**src/rtl/fifo_pkg.sv**
```systemverilog
// Shared types and pointer helpers for the asynchronous FIFO.
// Gray/binary conversions work on a zero-extended vector of up to GRAY_MAX_W bits.
package fifo_pkg;

    localparam int PTR_WIDTH_DEF = 3;
    localparam int GRAY_MAX_W    = 16;

    typedef logic [GRAY_MAX_W-1:0] gvec_t;

    typedef enum logic {
        IDLE = 1'b0,
        HOLD = 1'b1
    } ostate_t;

    function automatic int depth_of(input int ptr_width);
        return 1 << ptr_width;
    endfunction

    localparam int DEPTH_DEF = depth_of(PTR_WIDTH_DEF);

    function automatic gvec_t bin2gray(input gvec_t b);
        return b ^ (b >> 1);
    endfunction

    // Zero upper bits stay zero, so any narrower pointer converts correctly.
    function automatic gvec_t gray2bin(input gvec_t g);
        gvec_t b;
        b[GRAY_MAX_W-1] = g[GRAY_MAX_W-1];
        for (int i = GRAY_MAX_W - 2; i >= 0; i--) begin
            b[i] = b[i+1] ^ g[i];
        end
        return b;
    endfunction

endpackage

```
**src/rtl/fifo_gray_ptr.sv**
```systemverilog
// Binary + Gray pointer register with increment enable.
// Shared by the read- and write-side FIFO controllers.
module fifo_gray_ptr
    import fifo_pkg::*;
#(
    parameter int W = 4
) (
    input  logic         clk,
    input  logic         rst,
    input  logic         inc,
    output logic [W-1:0] bin,
    output logic [W-1:0] gray,
    output logic [W-1:0] nxt
);

    assign nxt = bin + W'(inc);

    // Advance both encodings together so Gray always matches binary.
    always_ff @(posedge clk) begin
        if (rst) begin
            bin  <= '0;
            gray <= '0;
        end else begin
            bin  <= nxt;
            gray <= W'(bin2gray(GRAY_MAX_W'(nxt)));
        end
    end

endmodule

```
**src/rtl/fifo_rd_ctrl.sv**
```systemverilog
// Read-domain controller of the async FIFO: read pointer, EMPTY, level,
// and a registered valid/ready output stage fed from the FIFO memory.
module fifo_rd_ctrl
    import fifo_pkg::*;
#(
    parameter int DATA_WIDTH = 8,
    parameter int PTR_WIDTH  = PTR_WIDTH_DEF
) (
    input  logic                  R_CLK,
    input  logic                  R_RST,
    input  logic [PTR_WIDTH:0]    WPTR_GRAY_SYNC,
    input  logic [DATA_WIDTH-1:0] MEM_RDATA,
    input  logic                  O_READY,
    output logic                  R_EN,
    output logic [PTR_WIDTH-1:0]  B_RPTR,
    output logic [PTR_WIDTH:0]    RPTR_GRAY,
    output logic                  EMPTY,
    output logic                  O_VALID,
    output logic [DATA_WIDTH-1:0] O_DATA,
    output logic [PTR_WIDTH:0]    R_LEVEL
);

    localparam int PW = PTR_WIDTH + 1;

    logic          pop;
    logic [PW-1:0] rptr_bin;
    logic [PW-1:0] rptr_next;
    logic [PW-1:0] rptr_gray;
    logic [PW-1:0] wptr_bin;
    logic [PW-1:0] rgray_next;
    ostate_t       state;
    ostate_t       state_nxt;

    // Pop whenever memory has data and the output slot is free or draining.
    assign pop  = !EMPTY && (!O_VALID || O_READY);
    assign R_EN = pop;

    fifo_gray_ptr #(
        .W (PW)
    ) u_rptr (
        .clk  (R_CLK),
        .rst  (R_RST),
        .inc  (pop),
        .bin  (rptr_bin),
        .gray (rptr_gray),
        .nxt  (rptr_next)
    );

    assign B_RPTR     = rptr_bin[PTR_WIDTH-1:0];
    assign RPTR_GRAY  = rptr_gray;
    assign wptr_bin   = PW'(gray2bin(GRAY_MAX_W'(WPTR_GRAY_SYNC)));
    assign rgray_next = PW'(bin2gray(GRAY_MAX_W'(rptr_next)));

    // Flags track the post-pop pointer so the last word is never over-read.
    always_ff @(posedge R_CLK) begin
        if (R_RST) begin
            EMPTY   <= 1'b1;
            R_LEVEL <= '0;
        end else begin
            EMPTY   <= (rgray_next == WPTR_GRAY_SYNC);
            R_LEVEL <= wptr_bin - rptr_bin - PW'(pop);
        end
    end

    // Output stage state register.
    always_ff @(posedge R_CLK) begin
        if (R_RST) begin
            state <= IDLE;
        end else begin
            state <= state_nxt;
        end
    end

    // Output stage next-state: fill on pop, empty on a transfer without refill.
    always_comb begin
        state_nxt = state;
        unique case (state)
            IDLE: if (pop) state_nxt = HOLD;
            HOLD: if (O_READY && !pop) state_nxt = IDLE;
        endcase
    end

    // Output stage decode.
    always_comb begin
        O_VALID = (state == HOLD);
    end

    // Output word loads only on a pop; it is otherwise held.
    always_ff @(posedge R_CLK) begin
        if (R_RST) begin
            O_DATA <= '0;
        end else if (pop) begin
            O_DATA <= MEM_RDATA;
        end
    end

endmodule

```
**config.mk**
```make
export PLATFORM = asap7
export DESIGN_NAME = fifo_rd_ctrl
export DESIGN_NICKNAME = d
export VERILOG_FILES = /design/src/rtl/fifo_pkg.sv /design/src/rtl/fifo_gray_ptr.sv /design/src/rtl/fifo_rd_ctrl.sv
export SDC_FILE = /design/constraint.sdc
export NUM_CORES = 1
export LEC_CHECK = 0
export ABC_AREA = 1
export BUFFER_PORTS_ARGS = -buffer_cell BUFx4_ASAP7_75t_R
export CAP_MARGIN = 40
export CORE_UTILIZATION = 52
export CORNER = BC
export CTS_CLUSTER_SIZE = 12
export DETAILED_ROUTE_END_ITERATION = 16
export PLACE_DENSITY_LB_ADDON = 0.3
export SETUP_SLACK_MARGIN = 10.0
export SYNTH_ARGS = -nofsm -noshare
export SYNTH_HDL_FRONTEND = slang
export SYNTH_SLANG_ARGS = --single-unit
```
**constraint.sdc**
```tcl
# times in ps, capacitances in fF
create_clock -name R_CLK -period 280 [get_ports R_CLK]
set_clock_uncertainty 5 [all_clocks]
set_input_delay 56 -clock R_CLK [delete_from_list [all_inputs] [get_ports R_CLK]]
set_output_delay 56 -clock R_CLK [all_outputs]
set_load 3 [all_outputs]
```
**asap7_excerpts/config.mk**
```make
# From asap7/config.mk (excerpt)
# A value set with ?= is a default, which the design's own settings replace.
export DONT_USE_CELLS          = *x1p*_ASAP7* *xp*_ASAP7*
export DONT_USE_CELLS          += SDF* ICG*
export IO_PLACER_H             ?= M4
export IO_PLACER_V             ?= M5
export MIN_ROUTING_LAYER       ?= M2
export MIN_CLK_ROUTING_LAYER   ?= M4
export MAX_ROUTING_LAYER       ?= M7
```
**asap7_excerpts/tech.lef**
```lef
# From asap7/lef/asap7_tech_1x_201209.lef (excerpt)
LAYER M1
  TYPE ROUTING ;
  DIRECTION VERTICAL ;
  PITCH 0.036 ;
  WIDTH 0.018 ;
END M1
LAYER M2
  TYPE ROUTING ;
  DIRECTION HORIZONTAL ;
  WIDTH 0.018 ;
  PITCH 0.045 0.036 ;
END M2
LAYER M3
  TYPE ROUTING ;
  DIRECTION VERTICAL ;
  PITCH 0.036 ;
  WIDTH 0.018 ;
END M3
LAYER M4
  TYPE ROUTING ;
  DIRECTION HORIZONTAL ;
  PITCH 0.048 ;
  WIDTH 0.024 ;
END M4
LAYER M5
  TYPE ROUTING ;
  DIRECTION VERTICAL ;
  PITCH 0.048 ;
  WIDTH 0.024 ;
END M5
LAYER M6
  TYPE ROUTING ;
  DIRECTION HORIZONTAL ;
  PITCH 0.064 ;
  WIDTH 0.032 ;
END M6
LAYER M7
  TYPE ROUTING ;
  DIRECTION VERTICAL ;
  PITCH 0.064 ;
  WIDTH 0.032 ;
  TYPE ROUTING ;
  DIRECTION VERTICAL ;
END M7
# From asap7/lef/asap7sc7p5t_28_R_1x_220121a.lef (excerpt)
SITE asap7sc7p5t
  CLASS CORE ;
  SIZE 0.054 BY 0.270 ;
END asap7sc7p5t
```
**asap7_excerpts/setRC.tcl**
```tcl
# From asap7/setRC.tcl (excerpt)
# Resistance in kohm and capacitance in fF, per um of wire. Final timing uses extracted values instead.
set_layer_rc -layer M2 -resistance 4.62311E-02 -capacitance 1.84542E-01
set_layer_rc -layer M3 -resistance 3.63251E-02 -capacitance 1.53955E-01
set_layer_rc -layer M4 -resistance 2.03083E-02 -capacitance 1.89434E-01
set_layer_rc -layer M5 -resistance 1.93005E-02 -capacitance 1.71593E-01
set_layer_rc -layer M6 -resistance 1.18619E-02 -capacitance 1.76146E-01
set_layer_rc -layer M7 -resistance 1.25311E-02 -capacitance 1.47030E-01
set_wire_rc -signal -resistance 3.23151E-02 -capacitance 1.73323E-01
set_wire_rc -clock -resistance 5.13971E-02 -capacitance 1.44549E-01
```
**asap7_excerpts/cells.lib**
```liberty
/* Excerpt of the cell library that the flow read, with its values unchanged. It holds, for a
   selection of cell families, the type with the most total area after synthesis. Some cells of the
   worst setup path after layout are included. Delay tables are given for some arcs of that path.
   Units and nominal conditions, the same in each file, are given once. Other cells, attributes and
   tables are omitted. */
/* asap7/lib/NLDM/asap7sc7p5t_AO_RVT_FF_nldm_211120.lib.gz */
library (asap7sc7p5t_AO_RVT_FF_nldm_211120) {
  delay_model : table_lookup;
  capacitive_load_unit (1,ff);
  leakage_power_unit : "1pW";
  time_unit : "1ps";
  voltage_unit : "1V";
  input_threshold_pct_fall : 50;
  input_threshold_pct_rise : 50;
  nom_temperature : 0;
  nom_voltage : 0.77;
  output_threshold_pct_fall : 50;
  output_threshold_pct_rise : 50;
  slew_lower_threshold_pct_fall : 10;
  slew_lower_threshold_pct_rise : 10;
  slew_upper_threshold_pct_fall : 90;
  slew_upper_threshold_pct_rise : 90;
  operating_conditions (PVT_0P77V_0C) {
    process : 1;
    temperature : 0;
    voltage : 0.77;
  }
  cell (AOI21x1_ASAP7_75t_R) {
    area : 0.11664;
    leakage_power () {
      value : 80.7926;
    }
    pin (Y) {
      direction : output;
      function : "(!A1 * !B) + (!A2 * !B)";
      max_capacitance : 23.04;
    }
    pin (A1) {
      direction : input;
      capacitance : 1.23979;
    }
    pin (A2) {
      direction : input;
      capacitance : 1.08977;
    }
    pin (B) {
      direction : input;
      capacitance : 1.24162;
    }
  }
}
/* asap7/lib/NLDM/asap7sc7p5t_INVBUF_RVT_FF_nldm_220122.lib.gz */
library (asap7sc7p5t_INVBUF_RVT_FF_nldm_211120) {
  lu_table_template (delay_template_7x7_x1) {
    variable_1 : input_net_transition;
    variable_2 : total_output_net_capacitance;
  }
  cell (INVx1_ASAP7_75t_R) {
    area : 0.04374;
    leakage_power () {
      value : 32.6162;
    }
    pin (Y) {
      direction : output;
      function : "!A";
      max_capacitance : 46.08;
      timing () {
        related_pin : "A";
        timing_sense : negative_unate;
        timing_type : combinational;
        cell_fall (delay_template_7x7_x1) {
          index_1 ("5, 10, 20, 40, 80, 160, 320");
          index_2 ("0.72, 1.44, 2.88, 5.76, 11.52, 23.04, 46.08");
          values ( \
            "4.69356, 6.37879, 9.72935, 16.3992, 29.7051, 56.2699, 109.458", \
            "5.91043, 7.93671, 11.3697, 17.9746, 31.2557, 57.8164, 110.967", \
            "7.4414, 10.1602, 14.3589, 21.2492, 34.4354, 61.0358, 114.182", \
            "9.35102, 13.0167, 18.6943, 27.2499, 40.9069, 67.4718, 120.526", \
            "11.6061, 16.525, 24.021, 35.6269, 53.035, 80.1167, 133.667", \
            "14.0438, 20.6049, 30.6629, 45.8437, 69.4384, 104.651, 159.314", \
            "15.9662, 24.7547, 38.2493, 58.9832, 90.5531, 137.12, 207.424" \
          );
        }
      }
    }
    pin (A) {
      direction : input;
      capacitance : 0.683716;
    }
  }
}
/* asap7/lib/NLDM/asap7sc7p5t_OA_RVT_FF_nldm_211120.lib.gz */
library (asap7sc7p5t_OA_RVT_FF_nldm_211120) {
  cell (OA21x2_ASAP7_75t_R) {
    area : 0.10206;
    leakage_power () {
      value : 118.393;
    }
    pin (Y) {
      direction : output;
      function : "(A1 * B) + (A2 * B)";
      max_capacitance : 92.16;
    }
    pin (A1) {
      direction : input;
      capacitance : 0.618357;
    }
    pin (A2) {
      direction : input;
      capacitance : 0.64849;
    }
    pin (B) {
      direction : input;
      capacitance : 0.636321;
    }
  }
}
/* asap7/lib/NLDM/asap7sc7p5t_SIMPLE_RVT_FF_nldm_211120.lib.gz */
library (asap7sc7p5t_SIMPLE_RVT_FF_nldm_250407) {
  cell (XOR2x2_ASAP7_75t_R) {
    area : 0.16038;
    cell_leakage_power : 157.72;
    leakage_power () {
      value : 157.72;
    }
    pin (Y) {
      direction : output;
      function : "(A * !B) + (!A * B)";
      max_capacitance : 92.16;
    }
    pin (A) {
      direction : input;
      capacitance : 0.995826;
    }
    pin (B) {
      direction : input;
      capacitance : 1.08174;
    }
  }
}
/* asap7/lib/NLDM/asap7sc7p5t_SEQ_RVT_FF_nldm_220123.lib */
library (asap7sc7p5t_SEQ_RVT_FF_nldm_220123) {
  lu_table_template (delay_template_7x7) {
    variable_1 : input_net_transition;
    variable_2 : total_output_net_capacitance;
  }
  cell (DFFHQNx1_ASAP7_75t_R) {
    area : 0.2916;
    leakage_power () {
      value : 150.698;
    }
    pin (QN) {
      direction : output;
      function : "IQN";
      max_capacitance : 46.08;
      timing () {
        related_pin : "CLK";
        timing_sense : non_unate;
        timing_type : rising_edge;
        cell_rise (delay_template_7x7) {
          index_1 ("5, 10, 20, 40, 80, 160, 320");
          index_2 ("0.72, 1.44, 2.88, 5.76, 11.52, 23.04, 46.08");
          values ( \
            "33.7549, 37.0862, 42.5329, 51.6495, 67.6078, 98.0141, 158.312", \
            "35.3278, 38.6193, 44.0722, 53.2093, 69.1807, 99.5755, 159.863", \
            "37.8917, 41.225, 46.6707, 55.7888, 71.7458, 102.15, 162.447", \
            "41.5975, 44.9369, 50.3807, 59.4977, 75.4545, 105.863, 166.15", \
            "46.4214, 49.7606, 55.2055, 64.3239, 80.2705, 110.691, 170.977", \
            "52.6827, 56.0193, 61.4665, 70.5944, 86.5556, 116.977, 177.287", \
            "60.1412, 63.481, 68.9239, 78.0464, 94.0076, 124.42, 184.711" \
          );
        }
      }
    }
    pin (CLK) {
      direction : input;
      capacitance : 0.52201;
    }
    pin (D) {
      direction : input;
      capacitance : 0.62135;
    }
    ff (IQN,IQNN) {
      clocked_on : "CLK";
      next_state : "!D";
    }
  }
}
```
Word-level counts from Yosys, hierarchy flattened

Cells that the tools add are included.

Word-level logic and storage cells: 24
Flip-flop bits (word level): 22

Add/sub/neg operators: 3
Bitwise gates (word level): 5
Reductions and logical operators: 6
Muxes and demuxes: 3
Equal/unequal tests: 1

Operators with widths:

| operator            | number |
|---|---|
| $add A4 B1 Y4       | 1 |
| $eq A4 B4 Y1        | 1 |
| $sub A4 B1 Y4       | 1 |
| $sub A4 B4 Y4       | 1 |
| $xor A4 B3 Y4       | 1 |
| $logic_not A1 Y1    | 3 |
| $xor A1 B1 Y1       | 3 |
| $logic_and A1 B1 Y1 | 2 |
| $mux W1             | 2 |
| $pmux W1 S2         | 1 |
| $logic_or A1 B1 Y1  | 1 |
| $not A1 Y1          | 1 |

Logic depth before layout (Yosys ltp)

Depth in word-level cells: 7
Mapped depth: 8
Depth with buffers taken out: 8

Modules after synthesis

A second synthesis with hierarchy kept.

Cells, all modules: 150
Area total of the unflattened synthesis: 18.050 um^2

Modules (own cells, without submodules):

| module        | area each (um^2) | seq. area each (um^2) | times used | cells an instance |
|---|---|---|---|---|
| fifo_rd_ctrl  | 12.378           | 4.082                 | 1          | 104 |
| fifo_gray_ptr | 5.672            | 2.041                 | 1          | 46 |

Worst setup path after synthesis

No wires, ideal clock.

Path type: input to register
Start: input O_READY
End: register R_LEVEL[3]
Stages on the path: 8
Slack: 36.0 ps
Required time: 260.0 ps
Library setup time: 15.0 ps
Data arrival time: 224.0 ps
Cells stage by stage: OAI21x1 -> BUFx3 -> INVx2 -> FAx1 -> FAx1 -> AND2x2 -> AOI21x1 -> OA21x2

Longest elaborated chain between the ends: 3

RTL lines:

| item                 | line               | text |
|---|---|---|
| from (decl)          | fifo_rd_ctrl.sv:13 | `input logic O_READY,` |
| $logic_or A1 B1 Y1   | fifo_rd_ctrl.sv:35 | `assign pop = !EMPTY && (!O_VALID \|\| O_READY);` |
| $logic_and A1 B1 Y1  | fifo_rd_ctrl.sv:35 |  |
| via R_EN             | fifo_rd_ctrl.sv:14 | `output logic R_EN,` |
| $sub A4 B1 Y4        | fifo_rd_ctrl.sv:61 | `R_LEVEL <= wptr_bin - rptr_bin - PW'(pop);` |
| to (signal assigned) | fifo_rd_ctrl.sv:61 |  |
| to (decl)            | fifo_rd_ctrl.sv:20 | `output logic [PTR_WIDTH:0] R_LEVEL` |

The timed path passes the listed nets, and every way through them passes these cells.
A chain may end at the register's enable or synchronous reset.

Worst setup path in the final report

Start: register u_rptr.bin[1]
End: output B_RPTR[1]

RTL lines:

| item                   | line                | text |
|---|---|---|
| from (decl)            | fifo_gray_ptr.sv:11 | `output logic [W-1:0] bin,` |
| from (signal assigned) | fifo_gray_ptr.sv:24 | `bin <= nxt;` |
| to (decl)              | fifo_rd_ctrl.sv:15  | `output logic [PTR_WIDTH-1:0] B_RPTR,` |

No word-level cell between the ends.

The excerpt's cells in the synthesized netlist

Cells by type:

| cell type        | number | area of all instances (um^2) |
|---|---|---|
| DFFHQNx1         | 21     | 6.124 |
| OA21x2           | 19     | 1.939 |
| INVx1            | 28     | 1.225 |
| XOR2x2           | 7      | 1.123 |
| AOI21x1          | 9      | 1.050 |
| other types (13) | 50     | 5.001 |
| all cells        | 134    | 16.461 |

Cell delays on the worst setup path of the routed design

Loads are pin plus wire capacitance. Wire resistance can move a delay away from a plain table lookup.

Path type: register to output
Clock arrival at the launching flip-flop: 34.5 ps

Arc by arc:

| cell type | arc       | edges        | input wire delay (ps) | input slew (ps) | load capacitance (fF) | cell delay (ps) |
|---|---|---|---|---|---|---|
| DFFHQNx1  | CLK to QN | rise to rise | 0.0                   | 26.4            | 9.53                  | 66.9 |
| INVx1     | A to Y    | rise to fall | 1.1                   | 66.2            | 4.80                  | 29.0 |
| BUFx4     | A to Y    | fall to fall | 0.5                   | 40.1            | 3.20                  | 30.4 |

Data arrival time: 162.7 ps
Required time: 219.0 ps
Slack: 56.3 ps

==> impl_results.md <==
- Outcome: completed
- # nets final: 188
- Root Driver: BUFx2
- Leak pwr: 12.93 nW
- GP Congestion: 0.5048
- CTS buffer count: 3
- Die ar.: 58.16 µm²
- Clk slew on worst S/H paths: 26 ps
- Hold Path Class: in -> reg
- Unrepaired setup endpoints after global routing: false
- Syn. warnings: 1
- Rows: 20
- R2R depth: 6
- Largest family of logic cells by synthesized area: compound AO/OA/AOI/OAI gates
- DR iter-0 viols: 30
- Port Buffers: 36
- Vias in the first global route: 1140
- Compound-Gate Fraction of Synth Area: 0.2223
- Final worst hold slack: 25.75 ps
- Critical path fanouts, max: 6
- I/O pin count: 37
- Final Instance Area: 21.29 µm²
- Worst r2r src: u_rptr.bin[0]
- Worst-Skew Late Latency: 35 ps
- Post-detail-place hpwl: 224.2 µm
- Die Width: 7.626 µm
- Largest net degree at the start of global routing: 19
- Post-Route WL: 269 µm
- Cells after DPL: 206
- Drt drc: 0
- Final setup fails: 0
- Htree depth: 1
- CTS tree: done
- CP Launch Point: u_rptr.bin[1]
- FF+latch count, synth: 21
- Flop2flop setup slack: 74 ps
- XOR/XNOR Fraction of Synth Area: 0.06820
- Pwr/cell area: 13470 mW/mm²
- Setup WS post-layout: 56.28 ps
- Peak supply drop: 0.006476 V
- Height of the die: 7.626 µm
- CP endpoint kind: output port
- Fmax: 4470 MHz
- Register area share after synthesis: 0.3720
- Total Routing Usage GR: 0.06065
- Grt total ovfl: 0
- Synth Area per Inst: 0.1228 µm²
- Syn_nets: 151
- Slew Viols, Final: 0
- Hold path startpoint: R_RST
- Pre-CTS setup slack: 17.08 ps
- Post-synth cell types: 18
- Synth Cell Area: 16.46 µm²
- Dpl cell area: 21.00 µm²
- Worst Setup EP: B_RPTR[1]
- # Post-CTS Setup Buffers: 0
- Vias/cell: 5.338
- Initial Util: 0.5481
- Relative slew margins: 0.7039
- Num Clock Sinks: 21
- CTS Hold Buffers Added: 0
- Post-synthesis adder-cell area fraction: 0.02480
- Pwr Total: 0.2868 mW
- Post-Route Utilization: 0.7087
- Ant diodes: 0
- Period utilization: 0.7990
- Setup CP Type: reg -> out
- Core area: 30.03 µm²
- Via count: 1121
- Max cap viols: 0
- Initial DRT Pass Iterations: 2
- Fraction of layout cells with a size suffix above 1: 0.4412
- RR Endpoint: R_LEVEL[3]
- Global-route wire length before repair: 466 µm
- Crit start category: flop
- Routed wire per std cell: 1.281 µm
- Worst slew pin tran: 94.76 ps
- Area grow syn2layout: 29.32%
- Endpoints failing hold: 0
- Simple-Gate Fraction of Synth Area: 0.2002
- CP required: 219 ps
- Post-CTS Resized: 0
- Total negative slack: 0 ps
- Post-synthesis cell count: 134
- Crit path DAT: 163 ps
- Tmin final: 223.7 ps
- Routed Antenna Nets: 0
- CTS max path bufs: 2
- Post-Layout Cell Count: 210
where the power goes:
part / internal [mW] / leakage [nW] / switching, mW
sequential: 0.127 / 3.37 / 0.00697
combinational: 0.0516 / 9.39 / 0.0463
clock: 0.0192 / 0.174 / 0.0354
total: 0.198 / 12.9 / 0.0887
layout make-up:
cell class                 count  area [µm²]
clock buffer                   4      0.2916
fill                         162       8.748
inverter                      32       1.458
multi-input combinational     76       8.486
sequential                    21       6.124
tap                           40       1.166
timing repair buffer          37       3.762
critical path, cell delays in order, from the launching register on:
cell and delay, ps:
DFFHQNx1 67, INVx1 29, BUFx4 30
cell usage after synthesis (all sizes together):
| master | instances | share of area |
|---|---|---|
| AND3 | 6 | 0.032 |
| BUF | 5 | 0.024 |
| FA | 2 | 0.025 |
| XOR2 | 7 | 0.068 |
| AND2 | 2 | 0.011 |
| INV | 32 | 0.089 |
| OA21 | 19 | 0.12 |
| OAI21 | 5 | 0.035 |
| DFFHQN | 21 | 0.37 |
| NAND2 | 13 | 0.073 |
| NAND3 | 2 | 0.019 |
| AOI21 | 9 | 0.064 |
| NOR2 | 9 | 0.048 |
| AO21 | 1 | 0.0053 |
| NOR3 | 1 | 0.018 |
cells in the final DEF (no fill, tap or decap), drive strengths merged:
cell type | Yosys | routed
BUF | 5 | 41
INV | 32 | 32
DFFHQN | 21 | 21
OA21 | 19 | 19
NAND2 | 13 | 13
NOR2 | 9 | 9
AOI21 | 9 | 9
XOR2 | 7 | 7
AND3 | 6 | 6
OAI21 | 5 | 5
NAND3 | 2 | 2
AND2 | 2 | 2
FA | 2 | 2
NOR3 | 1 | 1
AO21 | 1 | 1
state kept, by name, summed over array words and instances (netlist names):
signal       cells
EMPTY            1
O_DATA           8
O_VALID          1
R_LEVEL          4
u_rptr.bin       3
u_rptr.gray      4
how the worst min path moves through the flow:
| stage | to | depth (start not counted) |
|---|---|---|
| finish | R_LEVEL[1] | 2 |
| global route | R_LEVEL[1] | 2 |
| CTS | R_LEVEL[1] | 2 |
| detailed placement | O_DATA[7] | 2 |
| global placement | O_DATA[1] | 2 |
| floorplan | O_VALID | 1 |
per-layer routing:
metal  routed length (µm)  track usage  part of all wire
M6                      0            0                 0
M5                     16      0.02958             0.059
M7                      0            0                 0
M3                    125       0.1181              0.46
M4                     22      0.02332             0.082
M2                    105       0.1272              0.39
kinds of logic after synthesis:
group                    count (synthesis)
AO/OA/AOI/OAI                           34
buffers and inverters                   37
adder cells (fa/ha/maj)                  2
XOR/XNOR                                 7
AND/OR/NAND/NOR                         33
flip-flops                              21
(Power assumes the default switching activity.)
